===== src/rtl/serializer_pkg.sv =====
// ---------------------------------------------------------------------------
// serializer_pkg
// Shared definitions for the transmit-side serializer path.
//   SER_WIDTH : number of bits the shift serializer holds and shifts out
//   state_t   : sequencer state encoding (IDLE, SEND, GAP)
// ---------------------------------------------------------------------------
package serializer_pkg;

  localparam int SER_WIDTH = 8;

  typedef enum logic [1:0] {
    IDLE = 2'd0,
    SEND = 2'd1,
    GAP  = 2'd2
  } state_t;

endpackage


===== src/rtl/serializer_tx_ctrl.sv =====
// ---------------------------------------------------------------------------
// serializer_tx_ctrl
// Sequencer between a byte producer and the 8-bit MSB-first shift serializer.
// Accepts a byte on a valid/ready handshake, loads it into the serializer on
// the accept edge, then strobes the serializer's shift enable so that every
// bit is held for DIV clocks. out_frame marks the cycles on which the
// serializer output carries a data bit; an optional idle gap of GAP_CYCLES
// clocks follows each byte.
//
// Ports
//   in_clock        single clock, all logic on posedge
//   in_reset        asynchronous active-high reset
//   in_valid        producer has a byte on in_data
//   in_data         byte to transmit
//   in_abort        synchronous abort of the byte in flight
//   out_ready       controller accepts in_data this cycle
//   out_ser_write   serializer load strobe (same cycle as the accept)
//   out_ser_data    serializer load data (passthrough of in_data)
//   out_ser_enable  serializer shift strobe
//   out_frame       serializer output carries a valid data bit
//   out_busy        high in SEND or GAP
//   out_done        one-cycle pulse on the final clock of bit 7
// ---------------------------------------------------------------------------
module serializer_tx_ctrl
  import serializer_pkg::*;
#(
  parameter int DIV        = 4,
  parameter int GAP_CYCLES = 0
) (
  input  logic                 in_clock,
  input  logic                 in_reset,
  input  logic                 in_valid,
  input  logic [SER_WIDTH-1:0] in_data,
  input  logic                 in_abort,
  output logic                 out_ready,
  output logic                 out_ser_write,
  output logic [SER_WIDTH-1:0] out_ser_data,
  output logic                 out_ser_enable,
  output logic                 out_frame,
  output logic                 out_busy,
  output logic                 out_done
);

  localparam int DIV_W        = (DIV > 1) ? $clog2(DIV) : 1;
  localparam int GAP_W        = (GAP_CYCLES > 0) ? $clog2(GAP_CYCLES + 1) : 1;
  localparam int GAP_LAST_INT = (GAP_CYCLES > 0) ? GAP_CYCLES - 1 : 0;

  localparam logic [DIV_W-1:0] DIV_LAST = DIV_W'(DIV - 1);
  localparam logic [GAP_W-1:0] GAP_LAST = GAP_W'(GAP_LAST_INT);
  localparam logic [2:0]       BIT_LAST = 3'(SER_WIDTH - 1);

  state_t             state_q,   state_d;
  logic [2:0]         bit_cnt_q, bit_cnt_d;
  logic [DIV_W-1:0]   div_cnt_q, div_cnt_d;
  logic [GAP_W-1:0]   gap_cnt_q, gap_cnt_d;
  logic               frame_q,   frame_d;
  logic               busy_q,    busy_d;
  logic               done_q,    done_d;

  logic last_div;
  logic last_bit;
  logic last_clk;
  logic accept;

  assign last_div = (div_cnt_q == DIV_LAST);
  assign last_bit = (bit_cnt_q == BIT_LAST);
  assign last_clk = (state_q == SEND) && last_div && last_bit;

  // Ready in IDLE, and with no gap configured also on the last SEND clock so
  // that a held in_valid streams bytes without a break in out_frame. An abort
  // on that last clock withdraws the back-to-back offer.
  assign out_ready = !in_reset &&
                     ((state_q == IDLE) ||
                      ((GAP_CYCLES == 0) && last_clk && !in_abort));
  assign accept    = in_valid && out_ready;

  // State register: FSM state, counters and the registered status outputs.
  always_ff @(posedge in_clock or posedge in_reset) begin
    if (in_reset) begin
      state_q   <= IDLE;
      bit_cnt_q <= '0;
      div_cnt_q <= '0;
      gap_cnt_q <= '0;
      frame_q   <= 1'b0;
      busy_q    <= 1'b0;
      done_q    <= 1'b0;
    end else begin
      state_q   <= state_d;
      bit_cnt_q <= bit_cnt_d;
      div_cnt_q <= div_cnt_d;
      gap_cnt_q <= gap_cnt_d;
      frame_q   <= frame_d;
      busy_q    <= busy_d;
      done_q    <= done_d;
    end
  end

  // Next-state logic. Abort wins over everything outside IDLE; on the last
  // clock of bit 7 an accept restarts the frame, otherwise we go to GAP or
  // straight back to IDLE.
  always_comb begin
    state_d   = state_q;
    bit_cnt_d = bit_cnt_q;
    div_cnt_d = div_cnt_q;
    gap_cnt_d = gap_cnt_q;

    case (state_q)
      IDLE: begin
        if (accept) begin
          state_d   = SEND;
          bit_cnt_d = '0;
          div_cnt_d = '0;
        end
      end

      SEND: begin
        if (in_abort) begin
          state_d   = IDLE;
          bit_cnt_d = '0;
          div_cnt_d = '0;
          gap_cnt_d = '0;
        end else if (last_div) begin
          div_cnt_d = '0;
          if (!last_bit) begin
            bit_cnt_d = bit_cnt_q + 3'd1;
          end else begin
            bit_cnt_d = '0;
            if (accept) begin
              state_d = SEND;
            end else if (GAP_CYCLES > 0) begin
              state_d   = GAP;
              gap_cnt_d = '0;
            end else begin
              state_d = IDLE;
            end
          end
        end else begin
          div_cnt_d = div_cnt_q + DIV_W'(1);
        end
      end

      GAP: begin
        if (in_abort || (gap_cnt_q == GAP_LAST)) begin
          state_d   = IDLE;
          bit_cnt_d = '0;
          div_cnt_d = '0;
          gap_cnt_d = '0;
        end else begin
          gap_cnt_d = gap_cnt_q + GAP_W'(1);
        end
      end

      default: begin
        state_d   = IDLE;
        bit_cnt_d = '0;
        div_cnt_d = '0;
        gap_cnt_d = '0;
      end
    endcase
  end

  // Output logic. The serializer loads on the accept edge, so write and data
  // are pure passthroughs. The status flops are fed from the next state so
  // that they line up with the cycles they describe; out_done is set when
  // the next cycle is the final clock of bit 7.
  always_comb begin
    out_ser_write  = accept;
    out_ser_data   = in_data;
    out_ser_enable = (state_q == SEND) && last_div && !last_bit;

    frame_d = (state_d == SEND);
    busy_d  = (state_d != IDLE);
    done_d  = (state_d == SEND) && (bit_cnt_d == BIT_LAST) &&
              (div_cnt_d == DIV_LAST);
  end

  assign out_frame = frame_q;
  assign out_busy  = busy_q;
  assign out_done  = done_q;

endmodule


===== config.mk =====
export PLATFORM = ihp-sg13g2
export DESIGN_NAME = serializer_tx_ctrl
export DESIGN_NICKNAME = d
export VERILOG_FILES = /design/src/rtl/serializer_pkg.sv /design/src/rtl/serializer_tx_ctrl.sv
export SDC_FILE = /design/constraint.sdc
export NUM_CORES = 1
export LEC_CHECK = 0
export BUFFER_PORTS_ARGS = -buffer_cell sg13g2_buf_2
export CAP_MARGIN = 10
export CORE_AREA = 18 18 81 84
export CTS_BUF_LIST = sg13g2_buf_8
export CTS_CLUSTER_SIZE = 7
export DETAILED_ROUTE_END_ITERATION = 8
export DIE_AREA = 0 0 99 102
export GPL_TIMING_DRIVEN = 1
export PLACE_DENSITY = 0.54
export SYNTH_ARGS = -nofsm -noshare
export SYNTH_HDL_FRONTEND = slang
export SYNTH_SLANG_ARGS = --single-unit

===== constraint.sdc =====
create_clock -name in_clock -period 1 [get_ports in_clock]
set_clock_uncertainty 0.2 [all_clocks]
set_input_delay 0.15 -clock in_clock [delete_from_list [all_inputs] [get_ports in_clock]]
set_output_delay 0.15 -clock in_clock [all_outputs]
set_load 0.02 [all_outputs]

# Yosys cells after proc, flatten, opt, wreduce, memory -nomap -nowiden
# Cells that the tools add are included.
dict set report totals {
  ff_bits 11
  out_inout_bits 14
  word_cells 57
}
dict set report classes {
  add_sub_neg 3
  eq_ne 8
  n_mux 21
  bitwise_logic 2
  n_reduce_logical 16
}
# operator n
set ops {}
lappend ops {{2-bit 2-to-1 mux} 9}
lappend ops {{3-bit 2-to-1 mux} 5}
lappend ops {{2-bit one-hot mux with 3 select lines} 2}
lappend ops {{3-bit one-hot mux with 3 select lines} 1}
lappend ops {{1-bit logical AND} 8}
lappend ops {{2-bit == test, second input constant} 3}
lappend ops {{3-bit == test, second input constant} 2}
lappend ops {{2-bit by 1-bit == test with 1-bit output, second input constant} 2}
lappend ops {{3-bit by 1-bit adder with 3-bit output, second input constant} 1}
lappend ops {{1-bit logical NOT} 3}
lappend ops {{1-bit 2-to-1 mux} 3}
lappend ops {{1-bit one-hot mux with 3 select lines} 1}
lappend ops {{2-bit by 1-bit adder with 2-bit output, second input constant} 1}
lappend ops {{2-bit logical NOT} 1}
lappend ops {{1-bit logical OR} 2}
lappend ops {{2-bit != test, second input constant} 1}
lappend ops {{1-bit inverter} 2}
lappend ops {{2-bit AND reduction} 1}
lappend ops {{2-bit nonzero test} 1}
lappend ops {{1-bit adder, second input constant} 1}

# Logic depth before layout (Yosys ltp)
# Gate-level depths: netlist (run 1).
dict set report depth {
  depth_word 15
  ltp_mapped 4
}

# Least setup slack after synthesis (run 1)
# Ideal clock, no wire load.
dict set report synth_timing {
  path_kind {flip-flop to output port}
  start {register out_frame (netlist name)}
  end {output port out_ser_enable}
  arrival_time_ns 0.729
  required_time_ns 0.650
  setup_slack_ns -0.079
  path_stages_with_launch 3
  path_buffers 0
  cell_sequence {dfrbpq_1 -> nor2b_2 -> and4_1}
}
# item line_no
set synth_lines {}
lappend synth_lines {{end, declared} serializer_tx_ctrl.sv:38} ;# output logic out_ser_enable,

# Worst setup path after layout (run 1)
dict set report layout_timing {
  start {register bit_cnt_q[0]}
  end {output port out_ready}
}
dict set report layout_between {
  elab_chain_len 5
}
# item line_no
set layout_lines {}
lappend layout_lines {{start, declared} serializer_tx_ctrl.sv:53} ;# logic [2:0] bit_cnt_q, bit_cnt_d;
lappend layout_lines {{start signal, assigned} serializer_tx_ctrl.sv:89} ;# bit_cnt_q <= bit_cnt_d;
lappend layout_lines {{3-bit == test} serializer_tx_ctrl.sv:66} ;# assign last_bit = (bit_cnt_q == BIT_LAST);
lappend layout_lines {{1-bit logical AND} serializer_tx_ctrl.sv:67} ;# assign last_clk = (state_q == SEND) && last_div && last_bit;
lappend layout_lines {{1-bit logical AND} serializer_tx_ctrl.sv:74} ;# ((GAP_CYCLES == 0) && last_clk && !in_abort));
lappend layout_lines {{1-bit logical OR} serializer_tx_ctrl.sv:73} ;# ((state_q == IDLE) ||
lappend layout_lines {{1-bit logical AND} serializer_tx_ctrl.sv:72} ;# assign out_ready = !in_reset &&
lappend layout_lines {{end, declared} serializer_tx_ctrl.sv:35} ;# output logic out_ready,
# Every way passes these cells.

==> flow_metrics.py, run 1 <==
metrics = {
    "synthesis": {
        "yosys.area_share.simple_pct": 26.18,
        "yosys_warnings": 1,
        "syn-num-nets": 71,
        "synth_largest_area_cell": "dfrbpq_1",
        "syn-instance-count": 59,
        "synth_top_area_share_pct": 47.84,
        "synth-xor-area-share_pct": 1.575,
        "synth.mux.area_fraction_pct": 0,
        "synthTopCellsByArea": "dfrbpq_1, nand3_1, buf_1",
        "synth_compound_area_share_pct": 12.39,
        "ys_types": 22,
        "synth_comb_area_leader": "simple AND/OR/NAND/NOR gates",
        "syn_avg_cell_area_sq_um": 15.62,
        "ys_seq_area_share_pct": 47.84,
        "netlist_area_sq_um": 921.7,
        "synth.ff_latch_count": 9,
    },
    "setup_path": {
        "end_kind": "primary output",
        "startpoint_type": "register",
        "cp_max_fo": 2,
        "worstPathCellList": "nand3_1, or3_1, a21oi_2, buf_8",
        "crit_required_ns": 0.65,
        "slowest_stage": "dfrbpq_1",
        "crit_type": "register to primary output",
        "worst_path_largest_cell_delay_ns": 0.18,
        "crit_arrival_ns": 0.75,
    },
    "sta": {
        "setup_tns_ns": -0.2992,
        "fin_crit_sh_pct": 109.7,
        "worst_slack_ns": -0.09738,
        "rsz0062_at_grt": "true",
        "drv_slew": 0,
        "hold_ws_ns": 0.02428,
        "fmaxAchievable_ghz": 0.9113,
        "tightest_slew_ns": 0.1506,
        "setup_viol": 5,
        "slew_headroom_pct": 94.00,
        "drv_fanout": 0,
        "layout_min_cycle_time_ns": 1.097,
        "hold_viol": 0,
    },
    "drt": {
        "avgRoutedWirePerCell_um": 21.94,
        "drc_errors": 0,
        "via_per_inst": 5.728,
        "wl_mm": 1.777,
        "ant_nets": 0,
        "drt_iter0_drc": 22,
        "first_pass_iters": 4,
        "vias": 464,
    },
    "grt": {
        "grt_usage_pct": 2.701,
        "antenna_found_initial": 0,
        "grt_pass1_wl_mm": 2.916,
        "grt_max_degree": 8,
        "grt_pass1_vias": 465,
        "grt_remaining_overflow": 0,
    },
    "die": {
        "die_area_sq_um": 10100,
        "die_h_um": 102,
        "start_util_pct": 22.99,
        "ios": 26,
        "die_w_um": 99,
        "placementRows": 17,
        "core_area_sq_um": 4010,
        "taps": 0,
    },
    "layout": {
        "final_common_cell": "buf_2",
        "nNetsFinal": 94,
        "fin_cells": 81,
        "antenna_cells": 0,
        "finalInstanceArea_sq_um": 1234,
        "mostFrequentLayoutCells": "buf_2, buf_1, nand3_1, buf_8, dfrbpq_1",
        "syn_to_final_growth_pct": 33.86,
        "nFillCells": 272,
        "drive_above_1_share_pct": 35.80,
    },
    "run_status": {
        "violations": "negative setup slack",
        "outcome": "finished with violations",
    },
    "placed_design": {
        "numPortBuffers": 9,
        "gp_congestion": 0.4391,
        "place_inst": 75,
        "placed_cell_area_sq_um": 1041,
        "hpwl_mm": 1.399,
    },
    "min_path": {
        "hold_class": "primary input to register",
    },
    "pwr": {
        "peakVddDrop_mv": 5.109,
        "p_leak_nw": 181.1,
        "p_per_area_nw_per_um2": 730.7,
    },
    "clock_network": {
        "numCtsBuffers": 3,
        "cts_sinks": 9,
        "cts_htree_levels": 1,
        "clkLatencyLatePin_ns": 0.12,
        "clk_pin_slew_ns": 0.02,
        "cts_tree": "built",
        "clk_path_buf_depth": 2,
        "cts_root_buf": "buf_8",
    },
    "job": {
        "drv_cap": 0,
    },
}
-- cell families after synthesis --
logic type / Yosys count
other cells: 1
compound gates: 11
buf+inv: 13
xor+xnor: 1
simple gates: 24
flops: 9
-- layer usage --
metal / GRT usage, % / vias to the layer above / routed length, um
Metal5: 0 / - / 0
Metal4: 0.09403 / 0 / 17
Metal3: 3.642 / 6 / 602
Metal2: 7.475 / 203 / 1157
Metal1: - / 255 / -
-- registers in the layout (all words and copies together), names as in the netlist --
signal	cells
out_frame	1
bit_cnt_q	3
div_cnt_q	2
out_busy	1
out_done	1
state_q	1
-- critical path: cells and delay by family, from the launching register on --
family / cells / cell delay (ns)
compound gates: 1 / 0.08
buf+inv: 1 / 0.09
flops: 1 / 0.18
simple gates: 2 / 0.28
-- metrics by stage --
stage               setup slack (ns)  total power [mW]  util [%]
finish                      -0.09738            0.9015     30.77
global placement             0.01476            0.5642     25.97
global route                 -0.1439            0.9340     30.77
CTS                          -0.1086            0.8958     28.96
floorplan                   -0.02751            0.5563         -
detailed placement           0.01415            0.5654     25.97
-- repair_timing --
item / in CTS / in global routing
pin swaps: 6 / 3
gates resized for setup: 8 / 9
endpoints found under the setup margin: 3 / 9
setup buffers: 1 / 8
hold buffers: 0 / 0
-- synthesized netlist by cell type --
master	number
nor2b_2	1
buf_8	1
nand3_1	7
tielo	1
or4_1	1
inv_1	4
a21oi_1	3
or2_1	2
o21ai_1	4
nand2_2	1
a22oi_1	2
dfrbpq_1	9
nor2_1	2
a221oi_1	2
and4_1	1
nand4_1	4
buf_1	8
xor2_1	1
nor4_1	1
nand2_1	1
or3_1	1
nand2b_1	2
-- area by class of cell --
cell class | instances | area [sq um] | share of cell area (%)
Sequential cell | 9 | 446.3 | 36.18
Multi-Input combinational cell | 36 | 399.2 | 32.35
Timing Repair Buffer | 27 | 283.0 | 22.94
Clock buffer | 3 | 70.76 | 5.735
Inverter | 4 | 21.77 | 1.765
Tie cell | 1 | 7.258 | 0.5882
Clock inverter | 1 | 5.443 | 0.4412
-- power by group --
group	total [mW]	switching [mW]	internal, mW
combinational	0.0775	0.0394	0.0382
clock	0.319	0.0957	0.223
sequential	0.505	0.00533	0.499
total	0.901	0.140	0.761
-- worst paths after layout --
| path | to | cells after the start | slack [ns] | start |
|---|---|---|---|---|
| max | out_ready | 4 | -0.1 | bit_cnt_q[0] |
| min | out_busy | 2 | 0.02 | in_abort |
| max reg2reg | bit_cnt_q[0] | 5 | -0.02 | out_frame |
| min reg2reg | out_busy | 1 | 0.11 | state_q[1] |
| max in group asynchronous | out_done | 3 | 0.36 | in_reset |
| min in group asynchronous | state_q[1] | 3 | 0.18 | in_reset |
Note: power is estimated with default switching activity, not from simulation.
==> run 2: changes to the inputs <==
--- a/config.mk
+++ b/config.mk
@@ -8,11 +8,10 @@
 export BUFFER_PORTS_ARGS = -buffer_cell sg13g2_buf_2
 export CAP_MARGIN = 10
 export CORE_AREA = 18 18 81 84
-export CTS_BUF_LIST = sg13g2_buf_8
 export CTS_CLUSTER_SIZE = 7
 export DETAILED_ROUTE_END_ITERATION = 8
 export DIE_AREA = 0 0 99 102
-export GPL_TIMING_DRIVEN = 1
+export GPL_TIMING_DRIVEN = 0
 export PLACE_DENSITY = 0.54
 export SYNTH_ARGS = -nofsm -noshare
 export SYNTH_HDL_FRONTEND = slang
==> run 2 against run 1 <==
Compared with the run above:
- the run still ends with negative setup slack unresolved
- worst setup slack got worse by 0.11 ns
- critical endpoint is now out_ser_write
- sequential power fell by 1%
- final area rose by 7.9%
- largest cell class unchanged
- global-route usage rose by 0.69 points
- highest routed layer unchanged
- die area did not move
- hold slack improved by 0.0074 ns
- largest power group unchanged
==> flow_metrics.py, run 2 (synthesized netlist as in run 1, its figures left out) <==
metrics = {
    "run_status": {
        "outcome": "finished with violations",
        "violations": "negative setup slack",
    },
    "setup_path": {
        "crit_required_ns": 0.65,
        "crit_type": "register to primary output",
        "startpoint_type": "register",
        "cp_max_fo": 2,
        "crit_arrival_ns": 0.86,
        "end_kind": "primary output",
    },
    "sta": {
        "fmaxAchievable_ghz": 0.8265,
        "layout_min_cycle_time_ns": 1.210,
        "setup_viol": 10,
        "rsz0062_at_grt": "true",
        "drv_fanout": 0,
        "hold_viol": 0,
        "tightest_slew_ns": 0.2303,
        "drv_slew": 0,
        "slew_headroom_pct": 90.81,
        "fin_crit_sh_pct": 121.0,
        "hold_ws_ns": 0.03167,
        "worst_slack_ns": -0.2100,
    },
    "layout": {
        "syn_to_final_growth_pct": 44.49,
        "drive_above_1_share_pct": 38.71,
        "largest_reg_flops": 3,
        "antenna_cells": 0,
        "regMostFlops": "bit_cnt_q",
        "nNetsFinal": 106,
        "nFillCells": 275,
        "reg_top3": "bit_cnt_q: 3 flops, div_cnt_q: 2 flops",
        "final_common_cell": "buf_2",
        "fin_cells": 93,
        "mostFrequentLayoutCells": "buf_2, buf_1, nand3_1",
    },
    "die": {
        "start_util_pct": 22.99,
        "core_area_sq_um": 4010,
        "die_area_sq_um": 10100,
        "taps": 0,
        "die_w_um": 99,
        "placementRows": 17,
        "die_h_um": 102,
        "ios": 26,
    },
    "drt": {
        "first_pass_iters": 4,
        "avgRoutedWirePerCell_um": 25.24,
        "wl_mm": 2.347,
        "via_per_inst": 5.957,
        "drt_iter0_drc": 69,
        "vias": 554,
        "drc_errors": 0,
        "ant_nets": 0,
    },
    "grt": {
        "antenna_found_initial": 0,
        "grt_remaining_overflow": 0,
        "grt_usage_pct": 3.390,
        "grt_max_degree": 9,
        "grt_pass1_vias": 533,
        "grt_pass1_wl_mm": 3.556,
    },
    "pwr": {
        "comb_power_share_pct": 14.2,
        "swShare_pct": 18.40,
        "clock_power_share_pct": 18.8,
        "p_leak_nw": 172.8,
        "p_per_area_nw_per_um2": 560.8,
        "peakVddDrop_mv": 3.161,
        "p_int_mw": 0.6093,
        "switchingPower_mw": 0.1374,
        "power_frac_seq_pct": 67.0,
    },
    "clock_network": {
        "clk_pin_slew_ns": 0.06,
        "cts_tree": "built",
        "numCtsBuffers": 3,
        "clk_path_buf_depth": 2,
        "clkLatencyLatePin_ns": 0.16,
        "cts_htree_levels": 1,
        "cts_sinks": 9,
        "cts_root_buf": "buf_2",
    },
    "placed_design": {
        "place_inst": 79,
        "hpwl_mm": 1.534,
        "gp_congestion": 0.5329,
        "numPortBuffers": 17,
    },
    "min_path": {
        "hold_class": "primary input to async pin",
    },
    "job": {
        "drv_cap": 0,
    },
}
## run 2: routing by layer
layer | vias to the layer above | share of wire [%] | global-route usage [%] | wire length (um)
Metal5 | - | 0 | 0 | 0
Metal4 | 0 | 4.2 | 0 | 99
Metal3 | 23 | 37 | 4.311 | 860
Metal2 | 249 | 59 | 9.826 | 1386
Metal1 | 282 | - | - | -
## run 2: cell type report
cell class              instances  area [sq um]  area share (%)
plain buffers                   8         58.06           4.360
clock buffers                   3         27.22           2.044
clock inverters                 1         5.443          0.4087
inverters                       4         21.77           1.635
multi-input cells              36         393.7           29.56
flip-flops and latches          9         451.8           33.92
tie cells                       1         7.258          0.5450
repair buffers                 31         366.5           27.52
## run 2: final timing paths
path,cells past startpoint,startpoint,slack (ns),end
worst max-delay path,4,bit_cnt_q[2],-0.21,out_ser_write
worst min-delay path,2,in_reset,0.03,out_done
worst max register to register,5,div_cnt_q[0],-0.05,bit_cnt_q[2]
worst min register to register,1,state_q[1],0.15,out_busy
max in group asynchronous,3,in_reset,0.27,state_q[1]
min in group in_clock,3,in_abort,0.07,bit_cnt_q[1]
## run 2: worst max-delay path: stages, from the launching register on
cell and delay [ns]:
dfrbpq_2 0.20, nand3_1 0.13, or3_1 0.18, a21oi_1 0.08, buf_2 0.11
## run 2: power by group through the flow
| stage | clock [mW] | combinational (mW) | sequential, mW |
|---|---|---|---|
| 2_1_floorplan | 0 | 0.0460 | 0.510 |
| 3_3_place_gp | 0 | 0.0789 | 0.508 |
| 3_5_place_dp | 0 | 0.0853 | 0.506 |
| 4_1_cts | 0.144 | 0.0958 | 0.500 |
| 5_1_grt | 0.159 | 0.115 | 0.500 |
| 6_report | 0.140 | 0.106 | 0.500 |
## run 2: through the flow
stage / power (mW) / TNS (ns) / worst slack [ns] / instance area [sq um] / utilization [%]
floorplan: 0.5563 / -0.06217 / -0.02751 / 923.5 / -
global placement: 0.5872 / -0.3072 / -0.1228 / 1078 / 26.88
detailed placement: 0.5910 / -1.118 / -0.2079 / 1100 / 27.42
CTS: 0.7396 / -0.7865 / -0.1837 / 1257 / 31.36
global route: 0.7742 / -1.468 / -0.2739 / 1332 / 33.21
finish: 0.7469 / -0.8037 / -0.2100 / 1332 / 33.21
## run 2: what timing repair did
| item | CTS | global route |
|---|---|---|
| setup buffers | 9 | 1 |
| setup endpoints to repair | 11 | 11 |
| hold buffers | 1 | 0 |
| pin swaps | 4 | 4 |
| resized for setup | 15 | 7 |
| endpoints found under the hold margin | 2 | 0 |
==> run 3: changes to the inputs <==
--- a/config.mk
+++ b/config.mk
@@ -13,6 +13,7 @@
 export DIE_AREA = 0 0 99 102
 export GPL_TIMING_DRIVEN = 0
 export PLACE_DENSITY = 0.54
+export RECOVER_POWER = 100
 export SYNTH_ARGS = -nofsm -noshare
 export SYNTH_HDL_FRONTEND = slang
 export SYNTH_SLANG_ARGS = --single-unit
==> run 3 against run 2 <==
Compared with the run above:
- the run still ends with negative setup slack unresolved
- non-clock buffer count unchanged
- core utilization down 0.54 points
- die area unchanged
- register-to-register slack worse by 0.03 ns
- first-iteration DRC count down 1.4%
- wire length down 0.30%
- clock-buffer cell count unchanged
- largest cell class unchanged
- final area down 1.6%
- flip-flop and latch count unchanged
- power down 0.70%
- critical path type unchanged
==> flow_metrics.py, run 3 (synthesized netlist as in run 1, its figures left out) <==
metrics = {
    "clock_network": {
        "cts_root_buf": "buf_2",
        "numCtsBuffers": 3,
        "cts_sinks": 9,
        "clkLatencyLatePin_ns": 0.16,
        "cts_htree_levels": 1,
        "clk_pin_slew_ns": 0.06,
        "cts_tree": "built",
        "clk_path_buf_depth": 2,
    },
    "pwr": {
        "fin_total_pwr_mw": 0.7416,
        "peakVddDrop_mv": 3.148,
        "p_leak_nw": 174.3,
        "p_per_area_nw_per_um2": 566.1,
    },
    "drt": {
        "drc_errors": 0,
        "drt_iter0_drc": 68,
        "first_pass_iters": 4,
        "via_per_inst": 5.925,
        "wl_mm": 2.340,
        "ant_nets": 0,
        "avgRoutedWirePerCell_um": 25.16,
        "vias": 551,
    },
    "sta": {
        "setup_tns_ns": -0.9224,
        "drv_fanout": 0,
        "setup_viol": 10,
        "tightest_slew_ns": 0.2331,
        "hold_viol": 0,
        "rsz0062_at_grt": "true",
        "fin_crit_sh_pct": 122.0,
        "slew_headroom_pct": 90.70,
        "layout_min_cycle_time_ns": 1.220,
        "worst_slack_ns": -0.2204,
        "drv_slew": 0,
        "fmaxAchievable_ghz": 0.8194,
    },
    "layout": {
        "mostFrequentLayoutCells": "buf_1, buf_2, nand3_1",
        "final_common_cell": "buf_1",
        "nFillCells": 272,
        "syn_to_final_growth_pct": 42.13,
        "utilization_pct": 32.67,
        "drive_above_1_share_pct": 25.81,
        "largest_reg_flops": 3,
        "nNetsFinal": 106,
        "antenna_cells": 0,
        "regMostFlops": "bit_cnt_q",
        "reg_top3": "bit_cnt_q: 3 flops, div_cnt_q: 2 flops",
    },
    "placed_design": {
        "numPortBuffers": 17,
        "place_ws_ns": -0.2079,
        "hpwl_mm": 1.534,
        "gp_congestion": 0.5329,
    },
    "die": {
        "taps": 0,
        "start_util_pct": 22.99,
        "die_w_um": 99,
        "die_area_sq_um": 10100,
        "die_h_um": 102,
        "core_area_sq_um": 4010,
        "ios": 26,
        "placementRows": 17,
    },
    "setup_path": {
        "reg2reg_depth": 5,
        "end_kind": "primary output",
        "r2r_slack_ns": -0.08,
        "crit_arrival_ns": 0.87,
        "rr_endpoint": "bit_cnt_q[0]",
        "startpoint_type": "register",
        "cp_max_fo": 8,
        "crit_type": "register to primary output",
        "reg2reg_from": "out_frame",
        "crit_required_ns": 0.65,
    },
    "grt": {
        "grt_remaining_overflow": 0,
        "grt_pass1_vias": 533,
        "grt_max_degree": 9,
        "grt_usage_pct": 3.390,
        "antenna_found_initial": 0,
        "grt_pass1_wl_mm": 3.556,
    },
    "job": {
        "drv_cap": 0,
    },
    "run_status": {
        "outcome": "finished with violations",
        "violations": "negative setup slack",
    },
    "min_path": {
        "hold_class": "primary input to async pin",
    },
}
run 3: changes by cell type in the layout (fill, tap and decap cells not counted):
cell | before | now
buf_1 | 17 | 28
buf_2 | 19 | 8
dfrbpq_2 | 6 | 5
dfrbpq_1 | 3 | 4
run 3: power breakdown:
| group | internal (mW) | total [mW] | switching (mW) |
|---|---|---|---|
| Clock | 0.0626 | 0.140 | 0.0775 |
| Sequential | 0.495 | 0.500 | 0.00511 |
| Combinational | 0.0472 | 0.102 | 0.0546 |
run 3: cell type report:
cell class / count / area, sq um / share of cell area [%]
Buffer: 8 / 58.06 / 4.432
Inverter: 4 / 21.77 / 1.662
Timing Repair Buffer: 31 / 346.6 / 26.45
Sequential cell: 9 / 450.0 / 34.35
Clock inverter: 1 / 5.443 / 0.4155
Clock buffer: 3 / 27.22 / 2.078
Multi-Input combinational cell: 36 / 393.7 / 30.06
Tie cell: 1 / 7.258 / 0.5540
run 3: metal layers:
metal / routed length, um / share of wire (%) / vias up / global-route usage [%]
Metal4: 89 / 3.8 / 0 / 0
Metal1: - / - / 282 / -
Metal2: 1381 / 59 / 250 / 9.826
Metal3: 869 / 37 / 19 / 4.311
Metal5: 0 / 0 / - / 0
run 3: worst max-delay path by stage:
stage / from / to / slack (ns) / cells after the start
finish: out_frame / out_ser_enable / -0.22 / 4
floorplan: bit_cnt_q[1] / out_ready / -0.03 / 3
detailed placement: div_cnt_q[0] / out_ready / -0.21 / 6
CTS: div_cnt_q[0] / out_ser_write / -0.18 / 5
global placement: bit_cnt_q[1] / out_ser_write / -0.12 / 4
global route: bit_cnt_q[2] / out_ser_write / -0.27 / 4
run 3: what timing repair did:
action / CTS / global route
setup buffers: 9 / 1
pin swaps: 4 / 4
endpoints found under the setup margin: 11 / 11
hold endpoints to repair: 2 / 0
hold buffers: 1 / 0
resized for setup: 15 / 7
run 3: per-stage QoR:
| step | instance area (sq um) | hold WS [ns] | cells |
|---|---|---|---|
| finish | 1310 | 0.03809 | 93 |
| global route | 1310 | 0.04823 | 93 |
| CTS | 1257 | 0.03299 | 92 |
| detailed placement | 1100 | 0.1071 | 79 |
| global placement | 1078 | 0.1066 | 76 |
| floorplan | 923.5 | 0.03943 | 59 |
run 3: worst max-delay path, cell delays in order, from the launching register on:
cell      delay (ns)
dfrbpq_1        0.22
buf_8           0.10
nor2b_2         0.13
and4_1          0.18
buf_8           0.09
